File: config.mk
export PLATFORM = asap7
export DESIGN_NAME = hazard_scoreboard
export DESIGN_NICKNAME = d
export VERILOG_FILES = /design/src/rtl/hazard_scoreboard.sv
export SDC_FILE = /design/constraint.sdc
export NUM_CORES = 1
export LEC_CHECK = 0
export BUFFER_PORTS_ARGS = -buffer_cell BUFx2_ASAP7_75t_R
export CAP_MARGIN = 20
export CORE_AREA = 1 1 10.8 8.6
export CORNER = WC
export CTS_CLUSTER_SIZE = 8
export DETAILED_ROUTE_END_ITERATION = 8
export DIE_AREA = 0 0 11.8 9.6
export PLACE_DENSITY = 0.71
export SYNTH_ARGS = -nofsm -noshare
export SYNTH_HDL_FRONTEND = slang
export SYNTH_SLANG_ARGS = --single-unit
File: constraint.sdc
# times in ps, capacitances in fF
create_clock -name clk -period 620 [get_ports clk]
set_clock_uncertainty 5 [all_clocks]
set_input_delay 124 -clock clk [delete_from_list [all_inputs] [get_ports clk]]
set_output_delay 124 -clock clk [all_outputs]
set_load 0.5 [all_outputs]
File: src/rtl/hazard_scoreboard.sv
// Hazard scoreboard for a 5-stage pipeline: tracks E/M/W producers and derives stall and forward selects.
// Optional macro HAZARD_STALL_CNT_EN adds a saturating 16-bit stall counter output (stall_cnt).
module hazard_scoreboard (
    input  logic       clk,
    input  logic       reset,
    input  logic       d_valid,
    input  logic [4:0] d_rs,
    input  logic [4:0] d_rt,
    input  logic [1:0] d_tuse_rs,
    input  logic [1:0] d_tuse_rt,
    input  logic [4:0] d_wreg,
    input  logic [1:0] d_tnew,
    output logic       stall,
    output logic [1:0] fwd_d_rs,
    output logic [1:0] fwd_d_rt,
    output logic [1:0] fwd_e_rs,
    output logic [1:0] fwd_e_rt,
    output logic [1:0] fwd_m_rt
`ifdef HAZARD_STALL_CNT_EN
    ,
    output logic [15:0] stall_cnt
`endif
);

    localparam logic [1:0] TUSE_NONE = 2'd3;

    logic [4:0] e_wreg, e_rs, e_rt, m_wreg, m_rt, w_wreg;
    logic [1:0] e_tnew, m_tnew, w_tnew;

    function automatic logic [1:0] tnew_dec(input logic [1:0] t);
        return (t == 2'd0) ? 2'd0 : t - 2'd1;
    endfunction

    // A source needs to wait if any matching in-flight producer is still further from done than the use point.
    function automatic logic src_hazard(
        input logic [4:0] r,  input logic [1:0] tuse,
        input logic [4:0] ew, input logic [1:0] et,
        input logic [4:0] mw, input logic [1:0] mt,
        input logic [4:0] ww, input logic [1:0] wt
    );
        if (tuse == TUSE_NONE || r == 5'd0)
            return 1'b0;
        return (ew == r && et > tuse) || (mw == r && mt > tuse) || (ww == r && wt > tuse);
    endfunction

    // Youngest match wins; a match whose result is not ready yet blocks older stages.
    function automatic logic [1:0] fwd_pick(
        input logic [4:0] r,
        input logic [4:0] ew, input logic [1:0] et,
        input logic [4:0] mw, input logic [1:0] mt,
        input logic [4:0] ww, input logic [1:0] wt
    );
        if (r == 5'd0)
            return 2'b00;
        if (ew == r)
            return (et == 2'd0) ? 2'b01 : 2'b00;
        if (mw == r)
            return (mt == 2'd0) ? 2'b10 : 2'b00;
        if (ww == r)
            return (wt == 2'd0) ? 2'b11 : 2'b00;
        return 2'b00;
    endfunction

    always_comb begin
        stall = d_valid &&
                (src_hazard(d_rs, d_tuse_rs, e_wreg, e_tnew, m_wreg, m_tnew, w_wreg, w_tnew) ||
                 src_hazard(d_rt, d_tuse_rt, e_wreg, e_tnew, m_wreg, m_tnew, w_wreg, w_tnew));
    end

    always_comb begin
        fwd_d_rs = fwd_pick(d_rs, e_wreg, e_tnew, m_wreg, m_tnew, w_wreg, w_tnew);
        fwd_d_rt = fwd_pick(d_rt, e_wreg, e_tnew, m_wreg, m_tnew, w_wreg, w_tnew);
        fwd_e_rs = fwd_pick(e_rs, 5'd0, 2'd0, m_wreg, m_tnew, w_wreg, w_tnew);
        fwd_e_rt = fwd_pick(e_rt, 5'd0, 2'd0, m_wreg, m_tnew, w_wreg, w_tnew);
        fwd_m_rt = fwd_pick(m_rt, 5'd0, 2'd0, 5'd0, 2'd0, w_wreg, w_tnew);
    end

    always_ff @(posedge clk) begin
        if (reset) begin
            e_wreg <= 5'd0;
            e_tnew <= 2'd0;
            e_rs   <= 5'd0;
            e_rt   <= 5'd0;
            m_wreg <= 5'd0;
            m_tnew <= 2'd0;
            m_rt   <= 5'd0;
            w_wreg <= 5'd0;
            w_tnew <= 2'd0;
        end else begin
            if (stall) begin
                e_wreg <= 5'd0;
                e_tnew <= 2'd0;
                e_rs   <= 5'd0;
                e_rt   <= 5'd0;
            end else begin
                e_wreg <= d_valid ? d_wreg : 5'd0;
                e_tnew <= d_tnew;
                e_rs   <= d_rs;
                e_rt   <= d_rt;
            end
            m_wreg <= e_wreg;
            m_tnew <= tnew_dec(e_tnew);
            m_rt   <= e_rt;
            w_wreg <= m_wreg;
            w_tnew <= tnew_dec(m_tnew);
        end
    end

`ifdef HAZARD_STALL_CNT_EN
    always_ff @(posedge clk) begin
        if (reset)
            stall_cnt <= 16'd0;
        else if (stall && stall_cnt != 16'hFFFF)
            stall_cnt <= stall_cnt + 16'd1;
    end
`endif

endmodule
File: asap7_excerpts/config.mk
# Some lines of asap7/config.mk
# The design's config.mk overrides what is set with ?=.
export DONT_USE_CELLS          = *x1p*_ASAP7* *xp*_ASAP7*
export DONT_USE_CELLS          += SDF* ICG*
export IO_PLACER_H             ?= M4
export IO_PLACER_V             ?= M5
export MIN_ROUTING_LAYER       ?= M2
export MIN_CLK_ROUTING_LAYER   ?= M4
export MAX_ROUTING_LAYER       ?= M7
File: asap7_excerpts/tech.lef
# Some lines of asap7/lef/asap7_tech_1x_201209.lef
LAYER M1
  TYPE ROUTING ;
  DIRECTION VERTICAL ;
  PITCH 0.036 ;
  WIDTH 0.018 ;
END M1
LAYER M2
  TYPE ROUTING ;
  DIRECTION HORIZONTAL ;
  WIDTH 0.018 ;
  PITCH 0.045 0.036 ;
END M2
LAYER M3
  TYPE ROUTING ;
  DIRECTION VERTICAL ;
  PITCH 0.036 ;
  WIDTH 0.018 ;
END M3
LAYER M4
  TYPE ROUTING ;
  DIRECTION HORIZONTAL ;
  PITCH 0.048 ;
  WIDTH 0.024 ;
END M4
LAYER M5
  TYPE ROUTING ;
  DIRECTION VERTICAL ;
  PITCH 0.048 ;
  WIDTH 0.024 ;
END M5
LAYER M6
  TYPE ROUTING ;
  DIRECTION HORIZONTAL ;
  PITCH 0.064 ;
  WIDTH 0.032 ;
END M6
LAYER M7
  TYPE ROUTING ;
  DIRECTION VERTICAL ;
  PITCH 0.064 ;
  WIDTH 0.032 ;
  TYPE ROUTING ;
  DIRECTION VERTICAL ;
END M7
# Some lines of asap7/lef/asap7sc7p5t_28_R_1x_220121a.lef
SITE asap7sc7p5t
  CLASS CORE ;
  SIZE 0.054 BY 0.270 ;
END asap7sc7p5t
File: asap7_excerpts/setRC.tcl
# Some lines of asap7/setRC.tcl
# Resistance in kohm and capacitance in fF, per um of wire. Final timing uses extracted values instead.
set_layer_rc -layer M2 -resistance 4.62311E-02 -capacitance 1.84542E-01
set_layer_rc -layer M3 -resistance 3.63251E-02 -capacitance 1.53955E-01
set_layer_rc -layer M4 -resistance 2.03083E-02 -capacitance 1.89434E-01
set_layer_rc -layer M5 -resistance 1.93005E-02 -capacitance 1.71593E-01
set_layer_rc -layer M6 -resistance 1.18619E-02 -capacitance 1.76146E-01
set_layer_rc -layer M7 -resistance 1.25311E-02 -capacitance 1.47030E-01
set_wire_rc -signal -resistance 3.23151E-02 -capacitance 1.73323E-01
set_wire_rc -clock -resistance 5.13971E-02 -capacitance 1.44549E-01
File: asap7_excerpts/cells.lib
/* Parts of the Liberty data used for synthesis and timing (excerpt, values as in the source). It
   holds, for a selection of cell families, the type with the most total area after synthesis. It
   also covers part of the worst setup path after synthesis. Delay tables are given for some arcs of
   that path. Of an arc's conditions, only those that set its delay on the path are kept. All files
   have the units and conditions of the first. Everything else is left out. */
/* asap7/lib/NLDM/asap7sc7p5t_AO_RVT_SS_nldm_211120.lib.gz */
library (asap7sc7p5t_AO_RVT_SS_nldm_211120) {
  delay_model : table_lookup;
  capacitive_load_unit (1,ff);
  leakage_power_unit : "1pW";
  time_unit : "1ps";
  voltage_unit : "1V";
  nom_temperature : 100;
  nom_voltage : 0.63;
  operating_conditions (PVT_0P63V_100C) {
    process : 1;
    temperature : 100;
    voltage : 0.63;
  }
  lu_table_template (delay_template_7x7_x1) {
    variable_1 : input_net_transition;
    variable_2 : total_output_net_capacitance;
  }
  cell (AO21x2_ASAP7_75t_R) {
    area : 0.10206;
    pin (Y) {
      direction : output;
      function : "(A1 * A2) + (B)";
      timing () {
        related_pin : "A1";
        timing_sense : positive_unate;
        timing_type : combinational;
        cell_fall (delay_template_7x7_x1) {
          index_1 ("5, 10, 20, 40, 80, 160, 320");
          index_2 ("1.44, 2.88, 5.76, 11.52, 23.04, 46.08, 92.16");
          values ( \
            "36.7814, 42.1125, 50.8241, 65.9798, 94.4474, 150.405, 261.918", \
            "38.3347, 43.5485, 52.314, 67.4405, 95.9161, 151.915, 263.329", \
            "40.9949, 46.3296, 55.0408, 70.2139, 98.6804, 154.648, 266.169", \
            "47.3622, 52.8475, 61.3008, 76.736, 105.008, 161.153, 272.531", \
            "58.1453, 63.6207, 72.4629, 87.641, 116.129, 172.059, 283.592", \
            "72.9078, 78.7103, 87.9028, 103.447, 132.026, 188.08, 299.493", \
            "92.5833, 98.9202, 108.694, 124.735, 153.721, 209.833, 321.661" \
          );
        }
      }
    }
    pin (A1) {
      direction : input;
      capacitance : 0.514953;
    }
    pin (A2) {
      direction : input;
      capacitance : 0.529686;
    }
    pin (B) {
      direction : input;
      capacitance : 0.530288;
    }
  }
}
/* asap7/lib/NLDM/asap7sc7p5t_SEQ_RVT_SS_nldm_220123.lib */
library (asap7sc7p5t_SEQ_RVT_SS_nldm_220123) {
  cell (DFFHQNx1_ASAP7_75t_R) {
    area : 0.2916;
    leakage_power () {
      value : 3148.24;
    }
    pin (QN) {
      direction : output;
      function : "IQN";
    }
    pin (CLK) {
      direction : input;
      capacitance : 0.446638;
    }
    pin (D) {
      direction : input;
      capacitance : 0.524726;
    }
    ff (IQN,IQNN) {
      clocked_on : "CLK";
      next_state : "!D";
    }
  }
}
/* asap7/lib/NLDM/asap7sc7p5t_SIMPLE_RVT_SS_nldm_211120.lib.gz */
library (asap7sc7p5t_SIMPLE_RVT_SS_nldm_211120) {
  lu_table_template (delay_template_7x7_x1) {
    variable_1 : input_net_transition;
    variable_2 : total_output_net_capacitance;
  }
  cell (AND4x2_ASAP7_75t_R) {
    area : 0.11664;
    leakage_power () {
      value : 2312.82;
    }
    pin (Y) {
      direction : output;
      function : "(A * B * C * D)";
    }
    pin (A) {
      direction : input;
      capacitance : 0.551918;
    }
    pin (B) {
      direction : input;
      capacitance : 0.510145;
    }
    pin (C) {
      direction : input;
      capacitance : 0.506516;
    }
    pin (D) {
      direction : input;
      capacitance : 0.524189;
    }
  }
  cell (NOR2x1_ASAP7_75t_R) {
    area : 0.08748;
    leakage_power () {
      value : 1352.53;
    }
    pin (Y) {
      direction : output;
      function : "(!A * !B)";
    }
    pin (A) {
      direction : input;
      capacitance : 0.940205;
    }
    pin (B) {
      direction : input;
      capacitance : 0.955654;
    }
  }
  cell (OR5x1_ASAP7_75t_R) {
    area : 0.11664;
    pin (Y) {
      direction : output;
      function : "(A) + (B) + (C) + (D) + (E)";
      timing () {
        related_pin : "E";
        timing_sense : positive_unate;
        timing_type : combinational;
        cell_fall (delay_template_7x7_x1) {
          index_1 ("5, 10, 20, 40, 80, 160, 320");
          index_2 ("0.72, 1.44, 2.88, 5.76, 11.52, 23.04, 46.08");
          values ( \
            "70.6392, 77.7301, 88.9244, 106.953, 137.914, 195.008, 306.718", \
            "71.802, 78.8959, 90.0949, 108.141, 139.049, 196.184, 307.888", \
            "73.7134, 80.7947, 91.9709, 110.042, 140.961, 198.074, 309.776", \
            "76.7967, 83.8743, 95.0801, 113.129, 144.065, 201.161, 312.884", \
            "81.9727, 89.0235, 100.183, 118.266, 149.24, 206.321, 318.036", \
            "88.1221, 95.5176, 107.078, 125.597, 156.849, 214.146, 325.878", \
            "95.083, 102.879, 114.881, 134.086, 166.15, 224.027, 336.241" \
          );
        }
      }
    }
    pin (A) {
      direction : input;
      capacitance : 0.483058;
    }
    pin (B) {
      direction : input;
      capacitance : 0.434739;
    }
    pin (C) {
      direction : input;
      capacitance : 0.433194;
    }
    pin (D) {
      direction : input;
      capacitance : 0.434474;
    }
    pin (E) {
      direction : input;
      capacitance : 0.47167;
    }
  }
  cell (XNOR2x2_ASAP7_75t_R) {
    area : 0.16038;
    leakage_power () {
      value : 3279.96;
    }
    pin (Y) {
      direction : output;
      function : "(A * B) + (!A * !B)";
      timing () {
        related_pin : "B";
        timing_sense : negative_unate;
        timing_type : combinational;
        when : "!A";
        cell_fall (delay_template_7x7_x1) {
          index_1 ("5, 10, 20, 40, 80, 160, 320");
          index_2 ("1.44, 2.88, 5.76, 11.52, 23.04, 46.08, 92.16");
          values ( \
            "51.3078, 56.915, 65.9731, 81.4372, 110.101, 166.17, 277.841", \
            "52.9318, 58.5412, 67.5719, 83.0683, 111.733, 167.797, 279.48", \
            "55.9515, 61.5495, 70.5937, 86.0931, 114.759, 170.833, 282.501", \
            "61.3654, 66.9726, 76.0082, 91.496, 120.165, 176.244, 287.913", \
            "69.093, 74.6678, 83.7015, 99.2027, 127.833, 183.915, 295.574", \
            "80.7825, 86.3606, 95.3609, 110.77, 139.363, 195.42, 307.062", \
            "97.6364, 103.203, 112.251, 127.734, 156.332, 212.305, 323.952" \
          );
        }
      }
    }
    pin (A) {
      direction : input;
      capacitance : 0.902191;
    }
    pin (B) {
      direction : input;
      capacitance : 0.858791;
    }
  }
}
# Yosys cells after proc, flatten, opt, wreduce, memory -nomap -nowiden
# Cells that the tools add are included.
# classes
addsub	2
order_cmp	6
n_eq_ne	13
muxes	95
bitwise	1
reduce_logical	26
# op_table
cell	n
$mux 2	42
$eq 5x5->1	11
$mux 1	53
$logic_not 5->1	5
$gt 2x2->1	6
$logic_and 1x1->1	7
$logic_or 1x1->1	7
$logic_not 2->1	3
$reduce_or 2->1	3
$eq 2x2->1 const B	2
$sub 2x1->2 const B	2
$reduce_or 3->1	1
$not 1->1	1
# word_totals
register_bits	36
inputBits	24
out_inout_bits	11
elab_cells	152

# Longest topological paths before layout
# depth
ltp_word	12
ltp_mapped	7
mapped_depth_nobuf	5

# Least setup slack after synthesis
# OpenSTA, ideal clock, no wires.
# synth_path
kind	input-to-output
from	input port d_rt[3]
to	output port stall
arrival_time_ps	403.9
required_time_ps	491.0
setup_slack_ps	87.1
cell_stages	6
path_buffers	1
cell_sequence	XNOR2x2 > OR5x1 > AO221x1 > AO21x2 > BUFx6f > NAND2x2
# synth_between
elab_chain_len	7
word_cells_on_any_way	14
classes_between	eq/ne: 3; mux: 2; reduce/logical: 9
# synth_lines
element	line_no	text
start, declared	8	input logic [4:0] d_rt,
$eq 5x5->1	43	return (ew == r && et > tuse) || (mw == r && mt > tuse) || (ww == r && wt > tuse);
$logic_and 1x1->1	43	
$logic_or 1x1->1 (2 in a row)	43	
$mux 1 (*)	43	
$logic_or 1x1->1 (*)	66	(src_hazard(d_rs, d_tuse_rs, e_wreg, e_tnew, m_wreg, m_tnew, w_wreg, w_tnew) ||
$logic_and 1x1->1 (*)	65	stall = d_valid &&
end, declared	13	output logic stall,
# Every way passes the cells marked *; elsewhere a longest branch is shown, timed or not.

# Worst setup path after layout
# layout_path
from	register m_wreg[3]
to	output port stall
# layout_between
elab_chain_len	7
word_cells_on_any_way	12
classes_between	eq/ne: 2; mux: 2; reduce/logical: 8
# layout_lines
element	line_no	text
start, declared	27	logic [4:0] e_wreg, e_rs, e_rt, m_wreg, m_rt, w_wreg;
start signal, assigned	101	m_wreg <= e_wreg;
$eq 5x5->1	43	
$logic_and 1x1->1	43	
$logic_or 1x1->1 (2 in a row)	43	
$mux 1	43	
$logic_or 1x1->1 (*)	66	
$logic_and 1x1->1 (*)	65	
# Marked as above.

# The excerpt's cells in the synthesized netlist
# synth_cell_usage
cell	n	area_um2
DFFHQNx1	36	10.498
XNOR2x2	30	4.811
NOR2x1	19	1.662
AND4x2	12	1.400
OR5x1	4	0.467
AO21x2	2	0.204
types not in the excerpt (22)	119	12.670
total	222	31.712

# Cell delays on the worst setup path before layout
# OpenSTA, ideal clock, no wires.
# synth_launch
kind	input-to-output
port_arrival_ps	124.0
# synth_path_arcs
cell	arc	edge_in_out	input_transition_ps	output_load_fF	arc_delay_ps
XNOR2x2	B to Y	rise to fall	0.0	0.47	45.9
OR5x1	E to Y	fall to fall	15.3	1.89	83.4
AO221x1	C to Y	fall to fall	38.8	1.02	54.4
AO21x2	A1 to Y	fall to fall	22.3	2.61	46.1
BUFx6f	A to Y	fall to fall	23.7	6.19	33.9
NAND2x2	A to Y	fall to rise	17.9	0.50	16.3
# synth_capture
arrival_time_ps	403.9
required_time_ps	491.0
setup_slack_ps	87.1

==> out/metrics.yaml <==
synthesis:
  synth-seq-area-share_pct: 33.10
  avgSynthCellArea_sq_um: 0.1428
  yosysTopAreaCell: "DFFHQNx1"
  synth_area_sq_um: 31.71
  synth_cell_types: 28
  synthTopCellsByCount: "36 x DFFHQNx1, 30 x XNOR2x2, 22 x XOR2x2, 19 x NOR2x1, 14 x AND3x1"
  yosysWarnings: 1
  syn_inst: 222
  yosysTopAreaCellShare_pct: 33.10
  yosys-top-cells-area: "DFFHQNx1 33%, XNOR2x2 15%, XOR2x2 11%"
  yosys_most_used_dff: "DFFHQNx1"
  async_flop_share_pct: 0
  ys_ff_latch: 36
  yosysMostFrequentCell: "DFFHQNx1"
  synth_nets: 246
sta:
  rsz0062_at_grt: "true"
  max_slew_margin_pct: 52.03
  period_share_pct: 98.47
  tightest_slew_ps: 153.5
  fin_crit_ps: 610.5
  setup_violations: 0
  fin_ws_ps: 9.512
  fmax_mhz: 1638
  hold_ws_ps: 54.56
  hold_violations: 0
  slew_violations: 0
power_and_ir_drop:
  irDropWorstVdd_mv: 1.080
  leakagePower_nw: 421.3
  power.density_nw_per_um2: 3096
clocking:
  path_clk_slew_ps: 52
  root_buffer: "BUFx2"
  numCtsBuffers: 5
  cts_tree: "done"
  cts.sinks: 36
  clock_latency_ps: 81
  htreeDepth: 2
  cts_max_path_buffers: 2
placement:
  place_ws_ps: 34.70
  port-buffer-count: 34
  routabilityCongestion: 0.5427
  hpwlAfterDp_microns: 492
  placed_area_sq_um: 35.11
route:
  post_drt_wl_per_cell_microns: 1.966
  vias: 2215
  viasPerCell: 6.879
  detail-route-antenna-nets: 0
  drt-total-wl_microns: 633
  drt-initial-drc-count: 44
  route.detailed.drc: 0
  first_pass_iters: 3
global_routing:
  overflow: 0
  grt_pass1_wl_microns: 973
  grt_pass1_vias: 2020
  grt_max_degree: 19
  gr-usage-all-layers_pct: 7.046
floorplanning:
  fp.dieW_microns: 11.80
  rows: 27
  num_io_pins: 35
  dieArea_sq_um: 113.3
  die_h_microns: 9.600
  core_area_sq_um: 71.25
  initial_core_util_pct: 44.51
worst_hold_path:
  hp-start: "d_wreg[4]"
  hold_path_class: "in2reg"
setup_path:
  path_buf_inv: 1
  arrival_ps: 481
  crit_type: "reg2out"
  path_cells: "XNOR2x2 -> OR5x1 -> AO221x1 -> AO21x2 -> NAND2x2 -> BUFx2"
  startpoint_type: "flop"
  cp-end-kind: "output pin"
  crit_fanout: 4
  max_stage_delay_ps: 109
  reg2reg_from: "m_wreg[3]$_SDFF_PP0_"
  cp.required_ps: 491
  critPathLaunch: "m_wreg[3]$_SDFF_PP0_"
  crit_path_top_delay_cell: "DFFHQNx1"
  crit_family: "flip-flops"
run_status:
  status: "complete, no violations"
final_layout:
  fin_area_sq_um: 36.63
  finish.net_count: 291
  diodes: 0
  syn2layout_area_growth_pct: 15.49
  drive_above_1_share_pct: 52.61
job:
  maxCapViolCount: 0
[power by group]
group / switching [mW] / total [mW] / internal [mW]
sequential: 0.00278 / 0.0584 / 0.0555
clock: 0.0184 / 0.0299 / 0.0116
combinational: 0.00920 / 0.0251 / 0.0156
total: 0.0304 / 0.113 / 0.0826
[layout make-up]
cell class,instances,area (sq um)
well taps,54,1.575
fillers,354,34.63
inverters,12,0.5249
clock buffers,7,0.5978
flip-flops and latches,36,10.51
clock inverters,1,0.07290
repair buffers,48,3.528
multi-input cells,164,19.81
[final timing paths]
check	endpoint	slack [ps]	depth (start not counted)
max	stall	10	6
min	e_wreg[4]$_SDFF_PP0_	55	2
max reg2reg	e_rt[1]$_SDFF_PP0_	165	6
min reg2reg	m_rt[2]$_SDFF_PP0_	91	1
[sequential cells by signal (all words and copies together) (netlist names)]
signal	flops
e_rt	5
e_tnew	2
e_wreg	5
e_rs	5
m_wreg	5
m_rt	5
w_wreg	5
w_tnew	2
m_tnew	2
[through the flow]
stage	utilization (%)	instances	total power [mW]	TNS (ps)
2_1_floorplan	-	222	0.07876	0
3_3_place_gp	49.27	303	0.08493	0
3_5_place_dp	49.27	303	0.08518	0
4_1_cts	51.05	319	0.1133	0
5_1_grt	51.40	322	0.1164	-2.162
6_report	51.40	322	0.1134	0
[layer usage]
layer | global-route usage (%) | vias up | part of all wire [%] | wire length, microns
M1 | - | 868 | - | -
M2 | 17.34 | 1196 | 42 | 269
M3 | 12.55 | 131 | 44 | 277
M4 | 2.690 | 20 | 11 | 67
M5 | 1.867 | 0 | 3.2 | 20
M6 | 0 | 0 | 0 | 0
M7 | 0 | - | 0 | 0
[worst register-to-register path: cells and delay by family (launching register included)]
kind                   cells  stage delay [ps]
buffers and inverters      1               54
AND/OR/NAND/NOR            2              123
XOR/XNOR                   1               64
flip-flops                 1              109
AO/OA/AOI/OAI              2              102
[cells in the final DEF, fill, tap and decap left out, drive strengths merged, types with 3 or more instances in the layout]
cell type  count
OR5            4
OR3            9
AND4          16
NAND2          5
OA211          4
AND3          14
AND5           9
OA21           7
BUF           55
XOR2          22
DFFHQN        36
AND2           5
INV           13
XNOR2         30
AO21           7
AOI21          3
NOR2          19
[kinds of logic after synthesis]
family,synth area share (%)
AND/OR/NAND/NOR,26.11
XOR/XNOR,26.30
flip-flops,33.10
AO/OA/AOI/OAI,10.07
buffers and inverters,4.414
[timing repair]
item,in CTS,in global routing
gates cloned,0,0
hold buffers,0,0
setup buffers,8,3
gates resized for setup,1,1
pin swaps,1,5
endpoints found under the setup margin,3,1
Note: power is estimated with default switching activity, not from simulation.
